===== src/rtl/mips_pkg.sv =====
// Shared definitions for the MIPS core: function codes, multiply/divide
// unit state encoding and the default datapath width.
package mips_pkg;

    localparam int MDU_WIDTH = 32;

    localparam logic [5:0] FN_MFHI  = 6'b010000;
    localparam logic [5:0] FN_MTHI  = 6'b010001;
    localparam logic [5:0] FN_MFLO  = 6'b010010;
    localparam logic [5:0] FN_MTLO  = 6'b010011;
    localparam logic [5:0] FN_MULT  = 6'b011000;
    localparam logic [5:0] FN_MULTU = 6'b011001;
    localparam logic [5:0] FN_DIV   = 6'b011010;
    localparam logic [5:0] FN_DIVU  = 6'b011011;

    typedef enum logic [1:0] {
        ST_IDLE = 2'd0,
        ST_RUN  = 2'd1,
        ST_FIX  = 2'd2
    } mdu_state_t;

endpackage


===== src/rtl/mdu_iter.sv =====
// Multiply/divide step datapath. Works on unsigned magnitudes only; the
// caller handles signs. One shift-add (multiply) or restoring
// shift-subtract (divide) step per enabled cycle on a 2*WIDTH accumulator.
module mdu_iter #(
    parameter int WIDTH = 32
) (
    input  logic               i_clk,
    input  logic               i_rst,
    input  logic               i_load,
    input  logic               i_step,
    input  logic               i_is_div,
    input  logic [WIDTH-1:0]   i_mag1,
    input  logic [WIDTH-1:0]   i_mag2,
    output logic [2*WIDTH-1:0] o_product,
    output logic [WIDTH-1:0]   o_quot,
    output logic [WIDTH-1:0]   o_rem
);

    // r_m is the multiplicand for multiply and the divisor for divide.
    logic [2*WIDTH-1:0] r_acc;
    logic [WIDTH-1:0]   r_m;
    logic               r_is_div;

    logic [WIDTH:0]     w_mul_sum;
    logic [WIDTH:0]     w_trial;
    logic [2*WIDTH-1:0] w_mul_nxt;
    logic [2*WIDTH-1:0] w_div_nxt;

    // Single step of each algorithm; the divide trial borrow decides the quotient bit.
    always_comb begin
        w_mul_sum = {1'b0, r_acc[2*WIDTH-1:WIDTH]} + (r_acc[0] ? {1'b0, r_m} : '0);
        w_mul_nxt = {w_mul_sum, r_acc[WIDTH-1:1]};
        w_trial   = r_acc[2*WIDTH-1:WIDTH-1] - {1'b0, r_m};
        if (w_trial[WIDTH])
            w_div_nxt = {r_acc[2*WIDTH-2:0], 1'b0};
        else
            w_div_nxt = {w_trial[WIDTH-1:0], r_acc[WIDTH-2:0], 1'b1};
    end

    // Load operands on acceptance, then advance one step per enabled cycle.
    always_ff @(posedge i_clk) begin
        if (i_rst) begin
            r_acc    <= '0;
            r_m      <= '0;
            r_is_div <= 1'b0;
        end else if (i_load) begin
            r_is_div <= i_is_div;
            r_m      <= i_is_div ? i_mag2 : i_mag1;
            r_acc    <= {{WIDTH{1'b0}}, (i_is_div ? i_mag1 : i_mag2)};
        end else if (i_step) begin
            r_acc    <= r_is_div ? w_div_nxt : w_mul_nxt;
        end
    end

    assign o_product = r_acc;
    assign o_quot    = r_acc[WIDTH-1:0];
    assign o_rem     = r_acc[2*WIDTH-1:WIDTH];

endmodule


===== src/rtl/mdu.sv =====
// Iterative multiply/divide unit with architectural HI/LO registers.
// FSM, iteration counter, sign handling and HI/LO writes live here;
// the step datapath is in mdu_iter.
//
//   state   | meaning
//   IDLE    | accepts MULT/DIV starts and MTHI/MTLO writes
//   RUN     | WIDTH iteration steps, counter counts down to 0
//   FIX     | apply signs / divide-by-zero override, write HI/LO
module mdu
    import mips_pkg::*;
#(
    parameter int WIDTH = MDU_WIDTH
) (
    input  logic             i_clk,
    input  logic             i_rst,
    input  logic             i_start,
    input  logic [5:0]       i_control,
    input  logic [WIDTH-1:0] i_op1,
    input  logic [WIDTH-1:0] i_op2,
    output logic             o_busy,
    output logic             o_done,
    output logic             o_dz,
    output logic [WIDTH-1:0] o_hi,
    output logic [WIDTH-1:0] o_lo
);

    localparam int CW = $clog2(WIDTH + 1);

    mdu_state_t r_state, w_state_nxt;

    logic [CW-1:0]    r_cnt;
    logic             r_is_div;
    logic             r_neg_q;
    logic             r_neg_r;
    logic             r_dz;
    logic [WIDTH-1:0] r_op1;
    logic [WIDTH-1:0] r_hi;
    logic [WIDTH-1:0] r_lo;
    logic             r_done;
    logic             r_dz_out;

    logic               w_is_mul_op, w_is_div_op, w_is_signed;
    logic               w_accept, w_step;
    logic               w_neg1, w_neg2;
    logic [WIDTH-1:0]   w_mag1, w_mag2;
    logic [2*WIDTH-1:0] w_product, w_prod_fix;
    logic [WIDTH-1:0]   w_quot, w_rem;
    logic [WIDTH-1:0]   w_fix_hi, w_fix_lo;

    assign w_is_mul_op = (i_control == FN_MULT) || (i_control == FN_MULTU);
    assign w_is_div_op = (i_control == FN_DIV)  || (i_control == FN_DIVU);
    assign w_is_signed = (i_control == FN_MULT) || (i_control == FN_DIV);
    assign w_accept    = (r_state == ST_IDLE) && i_start && (w_is_mul_op || w_is_div_op);
    assign w_step      = (r_state == ST_RUN);

    assign w_neg1 = w_is_signed & i_op1[WIDTH-1];
    assign w_neg2 = w_is_signed & i_op2[WIDTH-1];
    assign w_mag1 = w_neg1 ? -i_op1 : i_op1;
    assign w_mag2 = w_neg2 ? -i_op2 : i_op2;

    mdu_iter #(.WIDTH(WIDTH)) u_iter (
        .i_clk     (i_clk),
        .i_rst     (i_rst),
        .i_load    (w_accept),
        .i_step    (w_step),
        .i_is_div  (w_is_div_op),
        .i_mag1    (w_mag1),
        .i_mag2    (w_mag2),
        .o_product (w_product),
        .o_quot    (w_quot),
        .o_rem     (w_rem)
    );

    // Next-state decode; RUN leaves when the counter is about to reach 0.
    always_comb begin
        w_state_nxt = r_state;
        case (r_state)
            ST_IDLE: if (w_accept)            w_state_nxt = ST_RUN;
            ST_RUN:  if (r_cnt == CW'(1))     w_state_nxt = ST_FIX;
            ST_FIX:                           w_state_nxt = ST_IDLE;
            default:                          w_state_nxt = ST_IDLE;
        endcase
    end

    // Sign correction and divide-by-zero override; MIN_INT/-1 wraps naturally.
    always_comb begin
        w_prod_fix = r_neg_q ? -w_product : w_product;
        w_fix_hi   = w_prod_fix[2*WIDTH-1:WIDTH];
        w_fix_lo   = w_prod_fix[WIDTH-1:0];
        if (r_is_div) begin
            if (r_dz) begin
                w_fix_lo = '1;
                w_fix_hi = r_op1;
            end else begin
                w_fix_lo = r_neg_q ? -w_quot : w_quot;
                w_fix_hi = r_neg_r ? -w_rem  : w_rem;
            end
        end
    end

    // State register, iteration counter and per-operation flags.
    always_ff @(posedge i_clk) begin
        if (i_rst) begin
            r_state  <= ST_IDLE;
            r_cnt    <= '0;
            r_is_div <= 1'b0;
            r_neg_q  <= 1'b0;
            r_neg_r  <= 1'b0;
            r_dz     <= 1'b0;
            r_op1    <= '0;
        end else begin
            r_state <= w_state_nxt;
            if (w_accept) begin
                r_cnt    <= CW'(WIDTH);
                r_is_div <= w_is_div_op;
                r_neg_q  <= w_neg1 ^ w_neg2;
                r_neg_r  <= w_neg1;
                r_dz     <= w_is_div_op && (i_op2 == '0);
                r_op1    <= i_op1;
            end else if (w_step) begin
                r_cnt    <= r_cnt - CW'(1);
            end
        end
    end

    // HI/LO architectural registers and the one-cycle done/dz pulse.
    always_ff @(posedge i_clk) begin
        if (i_rst) begin
            r_hi     <= '0;
            r_lo     <= '0;
            r_done   <= 1'b0;
            r_dz_out <= 1'b0;
        end else begin
            r_done   <= 1'b0;
            r_dz_out <= 1'b0;
            if (r_state == ST_FIX) begin
                r_hi     <= w_fix_hi;
                r_lo     <= w_fix_lo;
                r_done   <= 1'b1;
                r_dz_out <= r_dz;
            end else if (r_state == ST_IDLE && i_start) begin
                if (i_control == FN_MTHI) r_hi <= i_op1;
                if (i_control == FN_MTLO) r_lo <= i_op1;
            end
        end
    end

    assign o_busy = (r_state != ST_IDLE);
    assign o_done = r_done;
    assign o_dz   = r_dz_out;
    assign o_hi   = r_hi;
    assign o_lo   = r_lo;

endmodule


===== config.mk =====
export PLATFORM = ihp-sg13g2
export DESIGN_NAME = mdu
export DESIGN_NICKNAME = d
export VERILOG_FILES = /design/src/rtl/mips_pkg.sv /design/src/rtl/mdu_iter.sv /design/src/rtl/mdu.sv
export SDC_FILE = /design/constraint.sdc
export NUM_CORES = 1
export LEC_CHECK = 0
export BUFFER_PORTS_ARGS = -buffer_cell sg13g2_buf_4
export CAP_MARGIN = 15
export CORE_MARGIN = 18
export CORE_UTILIZATION = 40
export DETAILED_ROUTE_END_ITERATION = 16
export GPL_TIMING_DRIVEN = 0
export PLACE_DENSITY_LB_ADDON = 0.12
export SLEW_MARGIN = 20
export SYNTH_ARGS = -nofsm -noshare
export SYNTH_HDL_FRONTEND = slang
export SYNTH_SLANG_ARGS = --single-unit
export TNS_END_PERCENT = 50

===== constraint.sdc =====
create_clock -name i_clk -period 6.88 [get_ports i_clk]
set_clock_uncertainty 0.15 [all_clocks]
set_input_delay 2.064 -clock i_clk [delete_from_list [all_inputs] [get_ports i_clk]]
set_output_delay 2.064 -clock i_clk [all_outputs]
set_load 0.03 [all_outputs]

# After elaboration in Yosys (flattened, before gate mapping)
# Cells that the tools add are included.
dict set report classes {
  add_sub_neg 8
  eq_ne 11
  muxes 28
  n_bitwise 4
  reduce_logical 19
}
# op n
set op_table {}
lappend op_table {{two-way mux 32 bit} 19}
lappend op_table {{two-way mux 64 bit} 3}
lappend op_table {{negator 32 bit} 4}
lappend op_table {{negator 64 bit} 1}
lappend op_table {{== test 6 x 5 -> 1 bit, second input constant} 6}
lappend op_table {{adder 32 x 32 -> 33 bit} 1}
lappend op_table {{subtractor 33 x 32 -> 33 bit} 1}
lappend op_table {{logical NOT 32 bit} 1}
lappend op_table {{two-way mux 6 bit} 2}
lappend op_table {{nonzero test 2 bit} 5}
lappend op_table {{== test 6 x 1 -> 1 bit, second input constant} 1}
lappend op_table {{AND reduction 2 bit} 3}
lappend op_table {{subtractor 6 x 1 -> 6 bit, second input constant} 1}
lappend op_table {{logical OR 1 bit} 4}
lappend op_table {{two-way mux 2 bit} 2}
lappend op_table {{one-hot mux 2 bit (2 select lines)} 1}
lappend op_table {{OR reduction 2 bit} 2}
lappend op_table {{logical AND 1 bit} 3}
lappend op_table {{AND 1 bit} 2}
lappend op_table {{== test 2 x 1 -> 1 bit, second input constant} 1}
lappend op_table {{== test 2 bit, second input constant} 1}
lappend op_table {{logical NOT 2 bit} 1}
lappend op_table {{!= test 2 x 1 -> 1 bit, second input constant} 1}
lappend op_table {{!= test 2 bit, second input constant} 1}
lappend op_table {{3 further kinds} 3}
dict set report word_totals {
  regBits 206
  inputBits 73
  output_inout_bits 67
  word_cells 85
}

# Depth between registers and ports, before layout
# Gate-level depths: netlist of run 1.
dict set report depth {
  depth_word 6
  ltp_mapped 18
  ltp_nobuf 12
}

# Modules after synthesis
# A second synthesis of run 1 with hierarchy kept.
dict set report hier_totals {
  hier_cells 3265
  area_unflattened_um2 40385.2
}
# module instances cells_per_inst area_each_um2 seq_area_each_um2
set modules_own_cells {}
lappend modules_own_cells {mdu 1 1632 20734.5 5388.8}
lappend modules_own_cells {mdu_iter 1 1633 19650.6 4751.9}

# Worst setup path before layout of run 1
# No wires, ideal clock.
dict set report synth_timing {
  path_type {input to register}
  start {input i_op2[1]}
  end {register u_iter.r_m[30]}
  setup_ns 0.124
  t_arrival_ns 3.871
  required_ns 6.606
  path_slack_ns 2.735
  path_stages 16
  path_buffers 4
  cell_sequence {buf_4 -> or4_1 -> buf_4 -> nor4_2 -> nand4_1 -> buf_4 -> or4_1 -> buf_4 -> nor3_2 -> nor2b_2 -> nand3_1 -> o21ai_1 -> xnor2_1 -> mux2_1 -> nand2_2 -> a21oi_2}
}
dict set report synth_between {
  elab_chain_cells 3
}
# item line
set synth_lines {}
lappend synth_lines {{from (decl)} mdu.sv:19} ;# input logic [WIDTH-1:0] i_op2,
lappend synth_lines {{negator 32 bit} mdu.sv:59} ;# assign w_mag2 = w_neg2 ? -i_op2 : i_op2;
lappend synth_lines {{two-way mux 32 bit} mdu.sv:59}
lappend synth_lines {{two-way mux 32 bit} mdu_iter.sv:48} ;# r_m <= i_is_div ? i_mag2 : i_mag1;
lappend synth_lines {{to (signal assigned)} mdu_iter.sv:48}
lappend synth_lines {{to (decl)} mdu_iter.sv:21} ;# logic [WIDTH-1:0] r_m;
# No other way between the ends.
# A chain may end at the register's enable or synchronous reset.

# Final worst setup path of run 1
dict set report layout_timing {
  start {register u_iter.r_acc[0], in the netlist u_iter.o_product[0]}
  end {register u_iter.r_acc[56], in the netlist u_iter.o_product[56]}
}
dict set report layout_between {
  elab_chain_cells 3
}
# item line
set layout_lines {}
lappend layout_lines {{from (decl)} mdu_iter.sv:20} ;# logic [2*WIDTH-1:0] r_acc;
lappend layout_lines {{from (signal assigned)} mdu_iter.sv:49} ;# r_acc <= {{WIDTH{1'b0}}, (i_is_div ? i_mag1 : i_mag2)};
lappend layout_lines {{from (signal assigned)} mdu_iter.sv:51} ;# r_acc <= r_is_div ? w_div_nxt : w_mul_nxt;
lappend layout_lines {{two-way mux 32 bit} mdu_iter.sv:31} ;# w_mul_sum = {1'b0, r_acc[2*WIDTH-1:WIDTH]} + (r_acc[0] ? {1'b0, r_m} : '0);
lappend layout_lines {{adder 32 x 32 -> 33 bit} mdu_iter.sv:31}
lappend layout_lines {{two-way mux 64 bit} mdu_iter.sv:51}
# No other way between the ends.

==> results of run 1 <==
## synthesized netlist by cell type, types with 28 or more instances
cell,number
nand2_1,467
a21oi_1,302
nor2_1,299
o21ai_1,298
buf_1,282
dfrbpq_1,206
xnor2_1,179
inv_1,108
nand3_1,92
a221oi_1,79
nand2b_1,72
a22oi_1,62
nor3_1,61
buf_2,59
xor2_1,54
or2_1,41
a21o_1,38
nor2b_1,35
buf_4,33
mux2_1,31
nand4_1,28
## cell families after synthesis
kind of cell	Yosys count	synth area share (%)
and+or+nand+nor	1236	28.69
buffers and inverters	494	10.76
DFF	206	27.97
muxes	31	1.559
other	1	0.02012
xor gates and xnor gates	233	9.374
AOI/OAI and AO/OA	783	21.63
## critical path, cell delays in order (launching register included)
cell	delay [ps]
dfrbpq_1	180
buf_8	90
buf_1	210
buf_2	190
buf_1	250
buf_4	190
buf_1	260
buf_4	200
buf_1	220
buf_2	170
buf_1	260
buf_2	250
buf_1	330
buf_2	200
buf_1	260
buf_2	210
buf_1	270
buf_1	210
buf_1	320
nor2_1	110
o21ai_1	100
nand4_1	160
o21ai_1	160
## metal layers
layer,global-route usage [%],wire [um]
Metal2,35.32,58620
Metal3,23.10,56640
Metal4,2.928,16760
Metal5,0.03637,406
## per-stage QoR
stage / hold slack (ps) / worst slack [ps] / total power [uW] / util, % / std cells
2_1_floorplan: 125.5 / 2735 / 1937 / - / 3189
3_3_place_gp: 135.7 / 2095 / 2068 / 43.70 / 3298
3_5_place_dp: 136.7 / 1842 / 2092 / 45.46 / 3515
4_1_cts: 143.7 / 1953 / 3195 / 47.14 / 3549
5_1_grt: 155.4 / 1660 / 3290 / 47.14 / 3549
6_report: 145.2 / 1760 / 3218 / 47.14 / 3549
## flip-flops by register name, summed over array words and instances (netlist names)
| register | flops |
|---|---|
| o_done | 1 |
| u_iter.r_m | 32 |
| r_dz | 1 |
| o_dz | 1 |
| u_iter.r_is_div | 1 |
| o_lo | 32 |
| r_op1 | 32 |
| r_cnt | 6 |
| r_state | 2 |
| u_iter.o_product | 64 |
| o_hi | 32 |
| r_neg_r | 1 |
| r_neg_q | 1 |
## cell type report
class	instances	area, sq um	area share, %
flip-flops and latches	206	10090	23.90
plain buffers	383	3273	7.751
inverters	111	609.6	1.444
clock inverters	1	7.258	0.01719
multi-input cells	2283	22100	52.33
repair buffers	326	3157	7.476
tie cells	206	1495	3.540
clock buffers	33	1497	3.545
## power groups by stage
stage | combinational (uW) | clock, uW | sequential [uW]
final | 448 | 1120 | 1640
after floorplan | 278 | 0 | 1660
after global routing | 480 | 1160 | 1640
after CTS | 435 | 1120 | 1640
after detailed placement | 433 | 0 | 1660
after global placement | 410 | 0 | 1660
## worst paths after layout
check / start / end / slack [ps] / cells past startpoint
max reg2reg: u_iter.o_product[0] / u_iter.o_product[56] / 1760 / 22
min: r_op1[18] / r_op1[18] / 150 / 2
min reg2reg: r_op1[18] / r_op1[18] / 150 / 2
max: u_iter.o_product[0] / u_iter.o_product[56] / 1760 / 22
==> impl_metrics.py, run 1 <==
metrics = {
    "sta": {
        "fmax_mhz": 195.3,
        "min_period_over_period_pct": 74.41,
        "drv_slew": 0,
        "finalCriticalPeriod_ps": 5120,
        "drv_fanout": 0,
        "hold_viol_final": 0,
        "final.setup.tns_ps": 0,
        "grt_setup_unrepaired": "false",
        "report.final.setup_viol": 0,
        "worstMarginPinSlew_ps": 726.6,
        "slew_headroom_pct": 71.02,
    },
    "drt": {
        "routed_wl_mm": 132.4,
        "dr.pass1.iters": 5,
        "ant_nets": 0,
        "wl_per_cell_um": 37.31,
        "viasPerCell": 6.789,
        "drt_iter0_drc": 2398,
        "drc": 0,
        "route.vias.total": 24090,
    },
    "floorplanning": {
        "start_util_pct": 40.28,
        "core_sq_um": 89590,
        "pin_count": 140,
        "tap_cells": 0,
        "die_h_um": 336.3,
        "die_area_sq_um": 113100,
        "chipWidth_um": 336.3,
        "floorplan.rows": 79,
    },
    "finish": {
        "nNetsFinal": 3621,
        "num-fill-cells": 5690,
        "final_common_cell": "buf_1",
        "drive_above_1_share_pct": 7.636,
        "diodes": 0,
        "fin_area_sq_um": 42230,
        "syn2layout_area_growth_pct": 17.04,
        "final_cell_mix": "499 x buf_1, 467 x nand2_1, 302 x a21oi_1",
    },
    "logic_synthesis": {
        "synth_seq_cells": 206,
        "synth_area_sq_um": 36080,
        "synth.top_cell.area_share_pct": 27.97,
        "synth-seq-area-share_pct": 27.97,
        "yosysTopAreaCell": "dfrbpq_1",
        "synth.distinct_cells": 39,
        "syn_inst": 2984,
        "synthTopCellsByArea": "dfrbpq_1 28%, nand2_1 9.4%, a21oi_1 7.6%",
        "yosys_warnings": 1,
        "synth.avg_cell_area_sq_um": 12.09,
        "synth_flop_cell": "dfrbpq_1",
    },
    "pwr": {
        "p_switching_uw": 712.3,
        "pwr-share-clk_pct": 34.9,
        "p_sw_share_pct": 22.14,
        "p_leak_uw": 3.112,
        "p_per_area_nw_per_um2": 76.19,
        "ir_drop_v": 0.001915,
        "p_int_uw": 2502,
        "p_seq_share_pct": 51.1,
        "comb_power_share_pct": 13.9,
    },
    "grt": {
        "grt_pass1_vias": 22510,
        "grt_pass1_wl_mm": 185.7,
        "grt_max_degree": 9,
        "antenna_found_initial": 0,
        "grt_overflow": 0,
        "grt_use_total_pct": 14.98,
    },
    "flow_run": {
        "drv_cap": 0,
    },
    "cts": {
        "clock_sinks": 206,
        "hold_buffers": 0,
        "cts_tree": "built",
        "insertion_delay_ps": 280,
        "clk_pin_slew_ps": 30,
        "cts.htree.levels": 2,
        "cts_inserted_buffers": 31,
        "cts_resized": 0,
        "postCtsSetupBuffers": 0,
        "clk_path_buf_depth": 3,
        "ctsRootBufferMaster": "buf_16",
    },
    "place": {
        "io_buffers": 109,
        "gp_congestion": 0.5720,
        "dp_hpwl_mm": 110.8,
        "placed_cell_area_sq_um": 40730,
    },
    "setup_path": {
        "worst-setup-path-type": "reg -> reg",
        "required_ps": 6860,
        "startpoint_type": "register",
        "cp-end-kind": "register",
        "critPathMaxFanout": 8,
        "arrival_ps": 5100,
    },
    "outcome": {
        "status": "completed",
    },
    "worst_hold_path": {
        "hold_class": "reg -> reg",
    },
}
Note: power is estimated with default switching activity, not from simulation.
==> run 2, diff against run 1 <==
clock period = 4.3 ns   (was 6.88 ns; I/O delays follow)
==> run 2 against run 1 <==
Net effect:
- worst setup slack got worse by 1600 ps
- count of clock-buffer cells in the layout unchanged
- die area unchanged
- critical path depth did not move
- total power increased by 60%
- register-to-register slack got worse by 1600 ps
- via count increased by 0.15%
- clock power grew 61%
- sequential share of layout area about the same
- highest routed layer unchanged
- largest cell class unchanged
- final area is essentially flat
- utilization is essentially flat
- global-route usage about the same
==> impl_metrics.py, run 2 (synthesis results as in run 1) <==
metrics = {
    "setup_path": {
        "critPathMaxFanout": 8,
        "r2r-start": "u_iter.o_product[0]",
        "startpoint_type": "register",
        "slowest_delay_ps": 230,
        "slowest_stage": "buf_2",
        "arrival_ps": 4100,
        "cp-end-kind": "register",
        "worstPathCellList": "buf_8 > buf_1 > buf_2 > buf_2 > buf_4 > buf_2 > buf_4 > buf_2 > buf_2 > buf_2 > buf_2 > buf_4 > buf_2 > buf_2 > buf_2 > buf_2 > buf_1 > buf_2 > nor2_1 > o21ai_1 > nand4_1 > o21ai_1",
        "r2r_end": "u_iter.o_product[56]",
        "worst-setup-path-type": "reg -> reg",
        "worstSetupPathDepth": 22,
        "cpLargestDelayFamily": "buffers and inverters",
        "path_buf_inv": 18,
        "cp_common_cell": "buf_2",
        "reg2reg_slack_ps": 180,
        "rr_worst_depth": 22,
        "required_ps": 4280,
    },
    "pwr": {
        "p_int_uw": 4004,
        "p_leak_uw": 3.112,
        "p_sw_share_pct": 22.16,
        "pwr-share-clk_pct": 35.0,
        "p_switching_uw": 1141,
        "p_seq_share_pct": 51.1,
        "ir_drop_v": 0.003061,
        "comb_power_share_pct": 13.9,
        "p_per_area_nw_per_um2": 121.8,
        "power_uw": 5148,
    },
    "finish": {
        "fin_area_sq_um": 42250,
        "largest_reg_flops": 64,
        "final_common_cell": "buf_1",
        "nNetsFinal": 3621,
        "diodes": 0,
        "syn2layout_area_growth_pct": 17.10,
        "drive_above_1_share_pct": 7.861,
        "final_cell_mix": "491 x buf_1, 467 x nand2_1, 302 x a21oi_1",
        "num-fill-cells": 5687,
        "final_util_pct": 47.16,
    },
    "cts": {
        "ctsRootBufferMaster": "buf_16",
        "clock_sinks": 206,
        "cts_resized": 6,
        "hold_buffers": 0,
        "clk_pin_slew_ps": 30,
        "postCtsSetupBuffers": 0,
        "cts_inserted_buffers": 31,
        "insertion_delay_ps": 280,
        "cts_tree": "built",
        "cts.htree.levels": 2,
        "clk_path_buf_depth": 3,
    },
    "sta": {
        "drv_slew": 0,
        "final.setup.tns_ps": 0,
        "hold_viol_final": 0,
        "drv_fanout": 0,
        "min_period_over_period_pct": 95.76,
        "holdWs_ps": 146.2,
        "worstMarginPinSlew_ps": 724.0,
        "slew_headroom_pct": 71.12,
        "report.final.setup_viol": 0,
        "finalCriticalPeriod_ps": 4118,
        "fmax_mhz": 242.8,
        "grt_setup_unrepaired": "false",
    },
    "place": {
        "placed_cell_area_sq_um": 40730,
        "gp_congestion": 0.5720,
        "dp_hpwl_mm": 110.8,
        "io_buffers": 109,
    },
    "worst_hold_path": {
        "hold_class": "reg -> reg",
        "whs_endpoint": "r_op1[27]",
        "holdPathStages": 2,
        "hold_start": "r_op1[27]",
    },
    "grt": {
        "grt_use_total_pct": 14.98,
        "grt_pass1_vias": 22500,
        "grt_pass1_wl_mm": 185.7,
        "grt_overflow": 0,
        "grt_max_degree": 9,
        "antenna_found_initial": 0,
    },
    "floorplanning": {
        "start_util_pct": 40.28,
        "pin_count": 140,
        "chipWidth_um": 336.3,
        "die_h_um": 336.3,
        "die_area_sq_um": 113100,
        "floorplan.rows": 79,
        "core_sq_um": 89590,
        "tap_cells": 0,
    },
    "drt": {
        "routed_wl_mm": 132.5,
        "wl_per_cell_um": 37.34,
        "drt_iter0_drc": 2354,
        "drc": 0,
        "viasPerCell": 6.799,
        "ant_nets": 0,
        "route.vias.total": 24130,
        "dr.pass1.iters": 5,
    },
    "outcome": {
        "status": "completed",
    },
    "flow_run": {
        "drv_cap": 0,
    },
}
-- run 2: changes by cell type in the layout (fill, tap and decap cells not counted) --
cell   delta
buf_2     +7
buf_1     -8
buf_4     +1
-- run 2: power by group through the flow --
stage,Clock (uW),Combinational (uW),Sequential (uW)
final,1800,716,2630
after global routing,1860,769,2630
after CTS,1780,697,2630
after detailed placement,0,693,2650
after global placement,0,656,2650
after floorplan,0,445,2650
-- run 2: per-layer routing --
layer   up-vias  routed length, um  GRT usage, %
Metal1    11110                  -             -
Metal2    11310              58130         35.32
Metal3     1643              56740         23.10
Metal4       68              17190         2.928
Metal5        -                476       0.03637
-- run 2: tightest hold or removal path, cell delays in order (launching register included) --
cell and delay (ps):
dfrbpq_1 170, nand2_1 30, a21oi_1 50
-- run 2: area by class of cell --
class	count	area [sq um]	area share [%]
Timing Repair Buffer	326	3177	7.520
Sequential cell	206	10090	23.89
Multi-Input combinational cell	2283	22100	52.31
Tie cell	206	1495	3.539
Buffer	383	3273	7.747
Clock buffer	33	1497	3.543
Clock inverter	1	7.258	0.01718
Inverter	111	609.6	1.443
-- run 2: how the worst max path moves through the flow --
stage                                   start                   end  slack (ps)
after floorplan                      i_op2[1]        u_iter.r_m[30]         930
after global placement           i_control[4]        u_iter.r_m[23]         290
after detailed placement  u_iter.o_product[0]  u_iter.o_product[56]        -610
after CTS                 u_iter.o_product[0]  u_iter.o_product[56]          70
after global routing             i_control[4]        u_iter.r_m[23]          60
final                     u_iter.o_product[0]  u_iter.o_product[56]         180
-- run 2: per-stage QoR --
stage,instances,setup slack [ps]
2_1_floorplan,3189,929.0
3_3_place_gp,3298,289.1
3_5_place_dp,3515,-607.5
4_1_cts,3549,71.18
5_1_grt,3549,61.86
6_report,3549,182.2
==> run 3, diff against run 2 <==
ABC_AREA = 1   (was not set)
==> run 3 against run 2 <==
Net effect:
- the flow now finishes with violations (setup timing)
- routed wire length down 8.1%
- via count down 9.4%
- utilization up 3.0 points
- critical path type is now in -> reg
- largest cell class unchanged
- largest power group unchanged
- highest routed layer unchanged
==> impl_metrics.py, run 3 <==
metrics = {
    "floorplanning": {
        "core_sq_um": 79080,
        "die_area_sq_um": 101900,
        "pin_count": 140,
        "tap_cells": 0,
        "floorplan.rows": 74,
        "die_h_um": 319.2,
        "start_util_pct": 40.57,
        "chipWidth_um": 319.2,
    },
    "logic_synthesis": {
        "synthTopCellsByCount": "372 x a21oi_1, 355 x o21ai_1, 310 x nand2_1",
        "synth_area_sq_um": 32090,
        "synth-seq-area-share_pct": 31.45,
        "synth_flop_cell": "dfrbpq_1",
        "synth_seq_cells": 206,
        "yosysTopAreaCell": "dfrbpq_1",
        "synth.avg_cell_area_sq_um": 12.19,
        "syn_inst": 2632,
        "synth.distinct_cells": 39,
        "synth_most_common_cell": "a21oi_1",
        "synth.top_cell.area_share_pct": 31.45,
        "yosys_warnings": 1,
        "synthTopCellsByArea": "dfrbpq_1 31%, a21oi_1 11%, o21ai_1 10%",
    },
    "finish": {
        "final_common_cell": "buf_1",
        "diodes": 0,
        "final_cell_mix": "432 x buf_1, 366 x a21oi_1, 355 x o21ai_1",
        "final_util_pct": 50.13,
        "drive_above_1_share_pct": 13.20,
        "syn2layout_area_growth_pct": 23.54,
        "largest_reg_flops": 64,
        "fin_area_sq_um": 39640,
        "nNetsFinal": 3382,
    },
    "sta": {
        "finalCriticalPeriod_ps": 4656,
        "report.final.setup_viol": 17,
        "slew_headroom_pct": 81.59,
        "worstMarginPinSlew_ps": 461.6,
        "hold_viol_final": 0,
        "layout_setup_ws_ps": -356.3,
        "fmax_mhz": 214.8,
        "drv_slew": 0,
        "final.setup.tns_ps": -2845,
        "grt_setup_unrepaired": "true",
        "min_period_over_period_pct": 108.3,
        "drv_fanout": 0,
    },
    "setup_path": {
        "startpoint_type": "primary input",
        "arrival_ps": 4640,
        "required_ps": 4280,
        "slowest_delay_ps": 240,
        "critPathMaxFanout": 3,
        "cp-end-kind": "register",
        "slowest_stage": "nand3_1",
        "cp_common_cell": "buf_1",
        "cpLargestDelayFamily": "buffers and inverters",
        "path_buf_inv": 30,
        "worst-setup-path-type": "in -> reg",
    },
    "pwr": {
        "power_uw": 5350,
        "ir_drop_v": 0.003377,
        "p_per_area_nw_per_um2": 134.9,
        "p_leak_uw": 2.661,
    },
    "outcome": {
        "status": "finished, violations left",
        "violations": "setup timing",
    },
    "cts": {
        "clock_sinks": 206,
        "clk_pin_slew_ps": 30,
        "insertion_delay_ps": 260,
        "clk_path_buf_depth": 3,
        "cts.htree.levels": 2,
        "cts_inserted_buffers": 31,
        "cts_tree": "built",
        "ctsRootBufferMaster": "buf_16",
    },
    "place": {
        "io_buffers": 126,
        "gp_congestion": 0.5807,
        "dp_hpwl_mm": 100.8,
        "placed_cell_area_sq_um": 36590,
        "pre_cts_slack_ps": -848.8,
    },
    "flow_run": {
        "drv_cap": 0,
    },
    "drt": {
        "drc": 0,
        "routed_wl_mm": 121.8,
        "viasPerCell": 6.608,
        "route.vias.total": 21870,
        "drt_iter0_drc": 2581,
        "ant_nets": 0,
        "wl_per_cell_um": 36.79,
        "dr.pass1.iters": 5,
    },
    "grt": {
        "gr-usage-metal4_pct": 2.998,
        "grt_use_total_pct": 15.19,
        "antenna_found_initial": 0,
        "grt_max_degree": 9,
        "grt_overflow": 0,
        "metal2_usage_pct": 34.70,
        "grt_pass1_vias": 20400,
        "grt_pass1_wl_mm": 168.5,
        "grt_busiest_layer": "Metal2",
        "grt_util_metal3_pct": 23.76,
    },
    "worst_hold_path": {
        "hold_class": "reg -> reg",
    },
}
## run 3: worst paths after layout
kind,from,end,slack [ps],cells past startpoint
setup reg to reg,u_iter.o_product[1],o_hi[14],160,42
hold / removal,r_op1[12],r_op1[12],140,2
setup / recovery,i_op2[1],u_iter.r_m[8],-360,40
hold reg to reg,r_op1[12],r_op1[12],140,2
## run 3: final cells by class
class	count	area, sq um
Fill cell	4861	39440
Multi-Input combinational cell	1938	18100
Sequential cell	206	10090
Timing Repair Buffer	439	4333
Buffer	227	2600
Inverter	260	1522
Clock buffer	33	1497
Tie cell	206	1495
Clock inverter	1	7.258
## run 3: tightest hold or removal path: stages (launching register included)
cell,delay [ps]
dfrbpq_1,170
nand2_1,50
o21ai_1,40
## run 3: kinds of logic after synthesis
logic type      Yosys count  synth area share [%]
compound gates          836                 25.26
xor+xnor                112                 5.067
buf+inv                 487                 12.60
flops                   206                 31.45
mux                       1               0.05655
other cells               1               0.02262
simple gates            989                 25.54
## run 3: power breakdown
| part | internal [uW] | switching [uW] |
|---|---|---|
| logic | 344 | 604 |
| clock network | 1120 | 631 |
| registers | 2640 | 11.6 |
| total | 4100 | 1250 |
## run 3: routing by layer
metal	wire length, um	part of all wire, %
Metal2	51810	43
Metal3	52110	43
Metal4	15810	13
Metal5	2042	1.7
## run 3: timing repair
item / in CTS / in global routing
endpoints found under the hold margin: 0 / 0
setup buffers: 126 / 82
hold buffers: 0 / 0
setup endpoints to repair: 39 / 81
pin swaps: 18 / 65
gates resized for setup: 29 / 69
## run 3: per-stage QoR
step           std cells  hold WS, ps
2_1_floorplan       2837        117.3
3_3_place_gp        2963        130.6
3_5_place_dp        3126        132.4
4_1_cts             3286        140.0
5_1_grt             3310        156.7
6_report            3310        141.7
